===== config.mk =====
export PLATFORM = ihp-sg13g2
export DESIGN_NAME = switch_allocator
export DESIGN_NICKNAME = d
export VERILOG_FILES = /design/src/rtl/switch_allocator.sv
export SDC_FILE = /design/constraint.sdc
export NUM_CORES = 1
export LEC_CHECK = 0
export ABC_AREA = 1
export BUFFER_PORTS_ARGS = -buffer_cell sg13g2_buf_2
export CAP_MARGIN = 20
export CORE_MARGIN = 22
export CORE_UTILIZATION = 26
export DETAILED_ROUTE_END_ITERATION = 16
export HOLD_SLACK_MARGIN = 0.02
export SYNTH_ARGS = -nofsm -noshare
export SYNTH_HDL_FRONTEND = slang
export SYNTH_SLANG_ARGS = --single-unit

===== constraint.sdc =====
create_clock -name clk -period 1.8 [get_ports clk]
set_input_delay 0.36 -clock clk [delete_from_list [all_inputs] [get_ports clk]]
set_output_delay 0.36 -clock clk [all_outputs]
set_load 0.01 [all_outputs]

===== src/rtl/switch_allocator.sv =====
// Round-robin wormhole switch allocator: one IDLE/BUSY FSM per output, path held until tail transfer.
// Optional per-output watchdog force-release enabled with the ALLOC_TIMEOUT_EN macro.
module switch_allocator #(
   parameter int INPUTS        = 4,
   parameter int OUTPUTS       = 4,
   parameter int REQUEST_WIDTH = 32,
   parameter int TIMEOUT       = 256
) (
   input  logic                             clk,
   input  logic                             rst,
   input  logic [INPUTS-1:0]                req_valid,
   input  logic [INPUTS*REQUEST_WIDTH-1:0]  req_dest,
   input  logic [INPUTS-1:0]                valid_in,
   input  logic [INPUTS-1:0]                ready_in,
   input  logic [INPUTS-1:0]                tail_in,
   output logic [OUTPUTS*REQUEST_WIDTH-1:0] routeSelect,
   output logic [OUTPUTS-1:0]               outputBusy,
   output logic [INPUTS-1:0]                PortReserved,
   output logic                             alloc_error
);

   localparam int PTR_W = (INPUTS > 1) ? $clog2(INPUTS) : 1;
   localparam logic [REQUEST_WIDTH-1:0] NO_ROUTE = REQUEST_WIDTH'(INPUTS);

   if (INPUTS < 2 || TIMEOUT < 2) begin : g_param_check
      $error("switch_allocator: INPUTS and TIMEOUT must both be at least 2");
   end

   typedef enum logic {IDLE = 1'b0, BUSY = 1'b1} state_t;

   state_t                   state_q [OUTPUTS];
   state_t                   state_d [OUTPUTS];
   logic [PTR_W-1:0]         owner_q [OUTPUTS];
   logic [PTR_W-1:0]         owner_d [OUTPUTS];
   logic [PTR_W-1:0]         ptr_q   [OUTPUTS];
   logic [PTR_W-1:0]         ptr_d   [OUTPUTS];
   logic [REQUEST_WIDTH-1:0] route_q [OUTPUTS];
   logic [REQUEST_WIDTH-1:0] route_d [OUTPUTS];
   logic [INPUTS-1:0]        reserved_q, reserved_d;
   logic                     err_q, err_d;
   logic [REQUEST_WIDTH-1:0] dest    [INPUTS];

   logic                     found;
   logic [PTR_W-1:0]         win;
   logic [PTR_W-1:0]         idx;
   logic [PTR_W:0]           sum;
   logic [PTR_W-1:0]         w;

`ifdef ALLOC_TIMEOUT_EN
   localparam int CNT_W = (TIMEOUT > 2) ? $clog2(TIMEOUT) : 1;
   logic [CNT_W-1:0]         cnt_q [OUTPUTS];
   logic [CNT_W-1:0]         cnt_d [OUTPUTS];
`endif

   for (genvar i = 0; i < INPUTS; i++) begin : g_unpack
      assign dest[i] = req_dest[i*REQUEST_WIDTH +: REQUEST_WIDTH];
   end

   for (genvar o = 0; o < OUTPUTS; o++) begin : g_pack
      assign routeSelect[o*REQUEST_WIDTH +: REQUEST_WIDTH] = route_q[o];
      assign outputBusy[o] = (state_q[o] == BUSY);
   end

   assign PortReserved = reserved_q;
   assign alloc_error  = err_q;

   always_comb begin
      reserved_d = reserved_q;
      err_d      = 1'b0;
      found      = 1'b0;
      win        = '0;
      idx        = '0;
      sum        = '0;
      w          = '0;
      for (int o = 0; o < OUTPUTS; o++) begin
         state_d[o] = state_q[o];
         owner_d[o] = owner_q[o];
         ptr_d[o]   = ptr_q[o];
         route_d[o] = route_q[o];
`ifdef ALLOC_TIMEOUT_EN
         cnt_d[o]   = cnt_q[o];
`endif
         case (state_q[o])
            IDLE: begin
               // Search upward from the pointer, wrapping modulo INPUTS (non-power-of-2 safe).
               found = 1'b0;
               win   = '0;
               for (int k = 0; k < INPUTS; k++) begin
                  sum = {1'b0, ptr_q[o]} + (PTR_W+1)'(k);
                  if (sum >= (PTR_W+1)'(INPUTS))
                     sum = sum - (PTR_W+1)'(INPUTS);
                  idx = sum[PTR_W-1:0];
                  if (!found && req_valid[idx] && !reserved_q[idx] &&
                      dest[idx] == REQUEST_WIDTH'(o)) begin
                     found = 1'b1;
                     win   = idx;
                  end
               end
               if (found) begin
                  state_d[o]      = BUSY;
                  owner_d[o]      = win;
                  route_d[o]      = REQUEST_WIDTH'(win);
                  reserved_d[win] = 1'b1;
`ifdef ALLOC_TIMEOUT_EN
                  cnt_d[o]        = '0;
`endif
               end
            end
            BUSY: begin
               w = owner_q[o];
               if (valid_in[w] && ready_in[w] && tail_in[w]) begin
                  state_d[o]    = IDLE;
                  route_d[o]    = NO_ROUTE;
                  reserved_d[w] = 1'b0;
                  ptr_d[o]      = (w == PTR_W'(INPUTS-1)) ? '0 : w + 1'b1;
               end
`ifdef ALLOC_TIMEOUT_EN
               else if (valid_in[w] && ready_in[w]) begin
                  cnt_d[o] = '0;
               end else if (cnt_q[o] == CNT_W'(TIMEOUT-1)) begin
                  // Watchdog release behaves exactly like a tail transfer.
                  state_d[o]    = IDLE;
                  route_d[o]    = NO_ROUTE;
                  reserved_d[w] = 1'b0;
                  ptr_d[o]      = (w == PTR_W'(INPUTS-1)) ? '0 : w + 1'b1;
                  err_d         = 1'b1;
               end else begin
                  cnt_d[o] = cnt_q[o] + 1'b1;
               end
`endif
            end
            default: state_d[o] = IDLE;
         endcase
      end
   end

   always_ff @(posedge clk or posedge rst) begin
      if (rst) begin
         for (int o = 0; o < OUTPUTS; o++) begin
            state_q[o] <= IDLE;
            owner_q[o] <= '0;
            ptr_q[o]   <= '0;
            route_q[o] <= NO_ROUTE;
`ifdef ALLOC_TIMEOUT_EN
            cnt_q[o]   <= '0;
`endif
         end
         reserved_q <= '0;
         err_q      <= 1'b0;
      end else begin
         for (int o = 0; o < OUTPUTS; o++) begin
            state_q[o] <= state_d[o];
            owner_q[o] <= owner_d[o];
            ptr_q[o]   <= ptr_d[o];
            route_q[o] <= route_d[o];
`ifdef ALLOC_TIMEOUT_EN
            cnt_q[o]   <= cnt_d[o];
`endif
         end
         reserved_q <= reserved_d;
         err_q      <= err_d;
      end
   end

endmodule


==> flow_summary.ini, run 1 <==
[routing]
drt-vias-per-instance = 5.269
drcViolationCount = 0
drt_wl_total_um = 41050
wl_per_cell_um = 24.64
dr.first_iter.drc_count = 487
dr.pass1.iters = 4
vias = 8778
antenna_left = 0

[floorplan]
io_pins = 283
die_area_um2 = 63890
row_count = 55
nWellTaps = 0
start_util_pct = 26.16
core-area_um2 = 43310
fp.dieH_um = 252.8
dieWidth_um = 252.8

[run_status]
outcome = finished with violations
violations = setup timing

[global_route]
grt_max_degree = 9
global_route.usage.total_pct = 8.134
antenna_found_initial = 0
grt_overflow_total = 0
grt_pass1_wl_um = 59920
first_global_vias = 8535

[yosys]
netlist_top_cells_count = nand2_1, nor2_1, buf_1
synth_ff_type = dfrbpq_1
ys_seq_area_share_pct = 15.57
synth_area_um2 = 11330
synth_seq_cells = 36
yosysWarningCount = 1
synth.most_common_cell = nand2_1
syn_inst = 1161
yosysUniqueCellTypes = 35
synth_top_area_share_pct = 15.57
synth_area_leaders = dfrbpq_1, nand2_1, nor2_1
avgSynthCellArea_um2 = 9.760
synth_top_cell_by_area = dfrbpq_1

[cts]
cts_tree = done
path_clk_slew_ns = 0.03
cts_buffers = 9
cts_root_buf = buf_8
clock_sinks = 36
clock_latency_ns = 0.17
cts_max_path_buffers = 2
ctsHtreeMaxLevel = 3

[worst_setup_path]
critPathArrivalTime_ns = 1.98
start_kind = input port
critical_path_required_ns = 1.85
cp-end-kind = register
slowest_delay_ns = 0.18
crit_path_cell_trace = buf_2 -> nor2_1 -> nand2_1 -> nor2b_2 -> nand2_1 -> inv_2 -> o21ai_1 -> nand2b_2 -> nor2b_2 -> nand2_2 -> nand3b_1 -> nand3_1 -> buf_4 -> nand3_1 -> nand2_1 -> nand2_2 -> nand2_2 -> nand2_2 -> nand2_1
critPathMaxFanout = 5
worstSetupPathType = input port to register
critPathSlowestCell = nand2b_2

[placed_design]
io_buffer_count = 165
place.gp.congestion = 0.5960
place_area_um2 = 15100
dp_hpwl_um = 35990
pre_cts_slack_ns = -0.2687

[power]
p_per_area_nw_per_um2 = 234.4
ir_worst_vdd_v = 0.01558
p_leak_uw = 1.754
power_uw = 3758

[cells_and_area]
n_antenna_cell = 0
area_growth_pct = 41.47
utilization_pct = 37.01
num-nets-final = 1810
fin_area_um2 = 16030
drive_above_1_share_pct = 26.95

[run]
maxCapViolCount = 0

[timing]
skew_ns = 0.002574
setup_viol = 11
worst_slew_pin_slew_ns = 0.2531
relSlewSlack_pct = 89.91
period_share_pct = 107.0
timing.final.crit_period_ns = 1.926
fmax_ghz = 0.5191
tns_ns = -0.8063
drv_fanout = 0
grt_setup_unrepaired = yes
drv_slew = 0
final_hold_viol_count = 0
worst_slack_ns = -0.1263

[hold_path]
hold_path_class = register to register
[power breakdown]
part           total (uW)  internal, uW  switching, uW
clock network         608           373            234
registers            1410          1280            130
logic                1740           700           1040
[state kept, by name (all words and copies together) (netlist names)]
register      cells
owner_q           8
routeSelect      12
ptr_q             8
outputBusy        4
PortReserved      4
[path summary, 6_finish.rpt]
check	from	endpoint	slack, ns	cells past startpoint
worst max-delay path	req_dest[109]	PortReserved[2]	-0.13	19
worst min-delay path	routeSelect[1]	routeSelect[1]	0.29	2
worst max register to register	PortReserved[0]	PortReserved[0]	-0.07	22
worst min register to register	routeSelect[1]	routeSelect[1]	0.29	2
max in group asynchronous	rst	routeSelect[32]	0.81	4
min in group asynchronous	rst	owner_q[3]	0.54	2
[cell usage in the layout (no fill, tap or decap), types with 57 or more instances in the layout]
cell type  count
buf_1        299
buf_2        192
nand2_1      188
nor2_1       130
tielo        117
inv_1        114
nand3_1       93
nand2_2       81
nor2_2        68
o21ai_1       57
[timing repair]
action | in CTS | in global routing
gates resized for setup | 28 | 44
hold buffers | 0 | 0
pin swaps | 27 | 46
setup endpoints to repair | 14 | 20
setup buffers | 13 | 23
[layout make-up]
class | instances | area [um^2]
timing repair buffer | 525 | 4585
clock buffer | 9 | 212.3
sequential | 36 | 1773
fill | 3020 | 27280
multi-input combinational | 845 | 7831
tie | 117 | 849.1
clock inverter | 4 | 21.77
inverter | 130 | 758.4
[critical path: cells and delay by family]
family          cells  cell delay [ns]
compound gates      1             0.10
buf+inv             3             0.23
simple gates       15             1.28
[routing by layer]
layer / track usage [%] / routed length, um / vias to the layer above
Metal1: - / - / 4567
Metal2: 19.57 / 20080 / 3890
Metal3: 13.46 / 18850 / 319
Metal4: 0.1629 / 2121 / 2
Metal5: 0 / 2 / -
[cell families after synthesis]
kind of cell / Yosys count / share of synthesized area [%]
XOR/XNOR: 4 / 0.5125
AND/OR/NAND/NOR: 706 / 55.03
other: 1 / 0.06406
flip-flops: 36 / 15.57
AO/OA/AOI/OAI: 135 / 11.60
buffers and inverters: 279 / 17.23
[per-stage QoR]
| stage | hold slack [ns] | std cells |
|---|---|---|
| floorplan | 0.2908 | 1277 |
| global placement | 0.2804 | 1619 |
| detailed placement | 0.2857 | 1619 |
| CTS | 0.2935 | 1644 |
| global route | 0.3146 | 1666 |
| finish | 0.2902 | 1666 |
Note: power is estimated with default switching activity, not from simulation.
==> inputs of run 2 (changes only) <==
- clock period: 1.8 -> 2.2 ns (I/O delays scaled with it)
==> run 2 against run 1 <==
Effect of this change: the run now ends clean; design area down 17%; flip-flop and latch count unchanged; utilization down 6.4 points; worst setup slack better by 0.24 ns; combinational power down 32%; die area unchanged; register-to-register slack better by 0.25 ns; total power down 25%; first-iteration DRC count down 6.2%; via count down 12%; sequential power down 18%; non-clock buffer count down 290; critical path type unchanged; critical endpoint is now routeSelect[97].
==> flow_summary.ini, run 2 (same netlist as run 1, synthesis figures left out) <==
[placed_design]
io_buffer_count = 165
dp_cells = 1361
dp_hpwl_um = 33150
place.gp.congestion = 0.5955

[floorplan]
die_area_um2 = 63890
core-area_um2 = 43310
dieWidth_um = 252.8
row_count = 55
start_util_pct = 26.16
fp.dieH_um = 252.8
nWellTaps = 0
io_pins = 283

[cts]
cts_tree = done
ctsHtreeMaxLevel = 3
cts_root_buf = buf_8
path_clk_slew_ns = 0.03
clock_sinks = 36
ctsHoldBuffers = 0
cts_max_path_buffers = 2
clock_latency_ns = 0.18
cts_buffers = 9

[worst_setup_path]
worst-path-stages = 17
critical_path_required_ns = 2.26
worst-path-buf-inv = 2
critPathArrivalTime_ns = 2.14
slowest_delay_ns = 0.22
worstRegToRegCells = 22
crit_path_cell_trace = buf_2 -> nor2_2 -> nand2_2 -> nor2_2 -> nand2_2 -> nor4_1 -> nand4_1 -> buf_1 -> a21oi_1 -> a21oi_1 -> and2_1 -> nand2_1 -> o21ai_1 -> nor2_2 -> nor2_1 -> nor2_1 -> a21oi_1
critPathSlowestCell = nand4_1
critPathMaxFanout = 5
cpLargestDelayFamily = simple AND/OR/NAND/NOR gates
worstSetupPathType = input port to register
cp-end-kind = register
start_kind = input port

[routing]
wl_per_cell_um = 27.16
dr.pass1.iters = 5
drcViolationCount = 0
dr.first_iter.drc_count = 457
drt_wl_total_um = 37370
drt-vias-per-instance = 5.585
vias = 7685
antenna_left = 0

[timing]
period_share_pct = 94.62
tns_ns = 0
drv_slew = 0
final_hold_viol_count = 0
setup_viol = 0
drv_fanout = 0
timing.final.crit_period_ns = 2.082
grt_setup_unrepaired = no
skew_ns = 0.005124
fin_hold_ws_ns = 0.2948
fmax_ghz = 0.4804
worst_slew_pin_slew_ns = 0.3487
relSlewSlack_pct = 86.09

[hold_path]
hold_path_class = register to register
holdPathStages = 2

[power]
p_per_area_nw_per_um2 = 213.2
power_uw = 2829
p_leak_uw = 1.886
ir_worst_vdd_v = 0.005544

[cells_and_area]
layout_common_cells = nand2_1, buf_2, nor2_1
drive_above_1_share_pct = 25.07
num-nets-final = 1520
area_growth_pct = 17.09
final_cells = 1376
utilization_pct = 30.63
largest_register_ff_count = 12
final_common_cell = nand2_1
n_antenna_cell = 0

[global_route]
grt_max_degree = 9
first_global_vias = 7733
grt_pass1_wl_um = 54920
grt_overflow_total = 0
antenna_found_initial = 0
global_route.usage.total_pct = 7.472

[run_status]
outcome = finished clean

[run]
maxCapViolCount = 0
[run 2: changes by cell type in the layout (fill, tap and decap cells not counted), sizes merged]
cell | before | now
buf | 534 | 244
[run 2: power by group]
part / switching [uW] / internal [uW]
registers: 112 / 1040
clock network: 190 / 305
logic: 758 / 419
[run 2: metal layers]
metal,vias to the layer above,global-route usage (%),routed length [um],part of all wire (%)
Metal5,-,0,64,0.17
Metal4,10,0.2851,1657,4.4
Metal3,278,12.94,17740,47
Metal2,3414,17.10,17910,48
Metal1,3983,-,-,-
[run 2: timing repair]
item / 4_1_cts / 5_1_grt
endpoints found under the setup margin: 0 / 3
resized for setup: 0 / 3
setup buffers: 0 / 2
[run 2: worst min-delay path: stages (launching register included)]
cell and delay (ns):
dfrbpq_1 0.18, nand3_1 0.04, nand2_1 0.04
[run 2: worst paths after layout]
path | start | endpoint | slack, ns
worst min register to register | routeSelect[0] | routeSelect[0] | 0.29
worst max-delay path | req_dest[71] | routeSelect[97] | 0.12
worst min-delay path | routeSelect[0] | routeSelect[0] | 0.29
max in group asynchronous | rst | routeSelect[65] | 1.07
min in group asynchronous | rst | routeSelect[98] | 0.67
worst max register to register | ptr_q[6] | PortReserved[0] | 0.18
[run 2: cell type report]
class	count	area, um^2
clock inverters	4	21.77
inverters	130	753.0
flip-flops and latches	36	1764
fillers	3149	30040
clock buffers	9	212.3
tie cells	117	849.1
multi-input cells	845	7615
repair buffers	235	2052
[run 2: metrics by stage]
step	setup slack [ns]	cell area, um^2
after global placement	0.01396	13000
after floorplan	0.4339	12170
after global routing	0.004063	13270
final	0.1184	13270
after CTS	0.1657	13240
after detailed placement	-0.01600	13000
==> inputs of run 3 (changes only) <==
==> constraint.sdc (replaced) <==
create_clock -name clk -period 2.2 [get_ports clk]
set_input_delay 0.33 -clock clk [delete_from_list [all_inputs] [get_ports clk]]
set_output_delay 0.33 -clock clk [all_outputs]
set_load 0.01 [all_outputs]
==> run 3 against run 2 <==
Effect of this change: die area unchanged; via count down 1.0%; flip-flop and latch count unchanged; design area down 1.7%; non-clock buffer count down 26; register-to-register slack better by 0.04 ns; global-route usage about the same; first-iteration DRC count down 2.6%; largest power group is now sequential cells; highest routed layer unchanged.
==> flow_summary.ini, run 3 (same netlist as run 1, synthesis figures left out) <==
[timing]
tns_ns = 0
fmax_ghz = 0.4997
final_hold_viol_count = 0
worst_slew_pin_slew_ns = 0.4130
period_share_pct = 90.97
setup_viol = 0
drv_slew = 0
skew_ns = 0.002831
worst_slack_ns = 0.1987
timing.final.crit_period_ns = 2.001
relSlewSlack_pct = 83.53
fin_hold_ws_ns = 0.2941
grt_setup_unrepaired = no
drv_fanout = 0

[routing]
dr.pass1.iters = 6
drt-vias-per-instance = 5.634
drt_wl_total_um = 36950
antenna_left = 0
wl_per_cell_um = 27.37
vias = 7606
dr.first_iter.drc_count = 445
drcViolationCount = 0

[worst_setup_path]
r2r_slack_ns = 0.22
critPathArrivalTime_ns = 2.05
critPathMaxFanout = 5
regToRegStartpoint = ptr_q[0]
cp-end-kind = register
crit_end = routeSelect[97]
r2r-end = routeSelect[97]
critical_path_required_ns = 2.25
start_kind = input port
worstRegToRegCells = 14
critPathLaunch = req_dest[63]
worstSetupPathType = input port to register

[global_route]
grt_pass1_wl_um = 54810
grt_max_degree = 9
antenna_found_initial = 0
first_global_vias = 7764
global_route.usage.total_pct = 7.459
grt_overflow_total = 0

[floorplan]
die_area_um2 = 63890
dieWidth_um = 252.8
io_pins = 283
row_count = 55
start_util_pct = 26.16
fp.dieH_um = 252.8
core-area_um2 = 43310
nWellTaps = 0

[placed_design]
place.gp.congestion = 0.5989
io_buffer_count = 165
pre_cts_slack_ns = 0.07151
dp_cells = 1337
dp_hpwl_um = 32890

[cells_and_area]
drive_above_1_share_pct = 25.33
layout_common_cells = nand2_1, buf_2, nor2_1
area_growth_pct = 15.07
n_antenna_cell = 0
final_common_cell = nand2_1
final_cells = 1350
largest_register_ff_count = 12
num-nets-final = 1494

[power]
p_per_area_nw_per_um2 = 214.8
ir_worst_vdd_v = 0.01326
p_leak_uw = 1.902

[run]
maxCapViolCount = 0

[cts]
path_clk_slew_ns = 0.03
ctsHtreeMaxLevel = 3
cts_tree = done
cts_max_path_buffers = 2
ctsHoldBuffers = 0
cts_root_buf = buf_8
clock_sinks = 36
clock_latency_ns = 0.17
cts_buffers = 9

[run_status]
outcome = finished clean

[hold_path]
hold_path_class = register to register
-- run 3: cell types whose count changed in the layout (fill, tap and decap cells not counted), sizes merged --
cell,previous run,this run
buf,244,218
-- run 3: power breakdown --
group,switching [uW],internal (uW),total [uW]
Clock,184,305,491
Sequential,118,1040,1160
Combinational,746,402,1150
-- run 3: how the worst min path moves through the flow --
stage                               start               to  slack [ns]  cells after the start
after detailed placement  routeSelect[96]  routeSelect[96]        0.28                      2
after CTS                  routeSelect[0]   routeSelect[0]        0.30                      2
after global routing      routeSelect[97]  routeSelect[97]        0.32                      2
after global placement    routeSelect[97]  routeSelect[97]        0.28                      2
final                      routeSelect[0]   routeSelect[0]        0.29                      2
after floorplan           routeSelect[97]  routeSelect[97]        0.29                      2
-- run 3: layer usage --
metal	vias to the layer above	routed length, um	GRT usage (%)
Metal1	3917	-	-
Metal2	3396	17500	17.13
Metal3	283	17490	12.81
Metal4	10	1820	0.3597
Metal5	-	135	0
-- run 3: critical path, cell delays in order --
cell and delay, ns:
buf_2 0.06, nor2_1 0.09, nand3b_1 0.10, buf_1 0.16, nor2_1 0.10, nand2_2 0.09, nor4_2 0.13, o21ai_1 0.14
nor2_1 0.12, nor2_2 0.08, and2_1 0.10, nand2b_1 0.06, a21oi_1 0.08, nor2_2 0.16, nor2_1 0.13, nor2_1 0.08
a21oi_1 0.04
-- run 3: per-stage QoR --
stage | util (%) | power [uW] | cell area, um^2
6_report | 30.10 | 2800 | 13040
3_3_place_gp | 29.56 | 2281 | 12800
4_1_cts | 30.10 | 2795 | 13040
2_1_floorplan | - | 1952 | 12170
5_1_grt | 30.10 | 2983 | 13040
3_5_place_dp | 29.56 | 2300 | 12800
-- run 3: layout make-up --
type / instances / area (um^2)
fill: 3146 / 30270
multi-input combinational: 845 / 7608
timing repair buffer: 209 / 1831
sequential: 36 / 1764
tie: 117 / 849.1
inverter: 130 / 753.0
clock buffer: 9 / 212.3
clock inverter: 4 / 21.77
-- run 3: what timing repair did --
item,CTS,global route
gates resized for setup,0,1
setup endpoints to repair,0,1
setup buffers,0,0
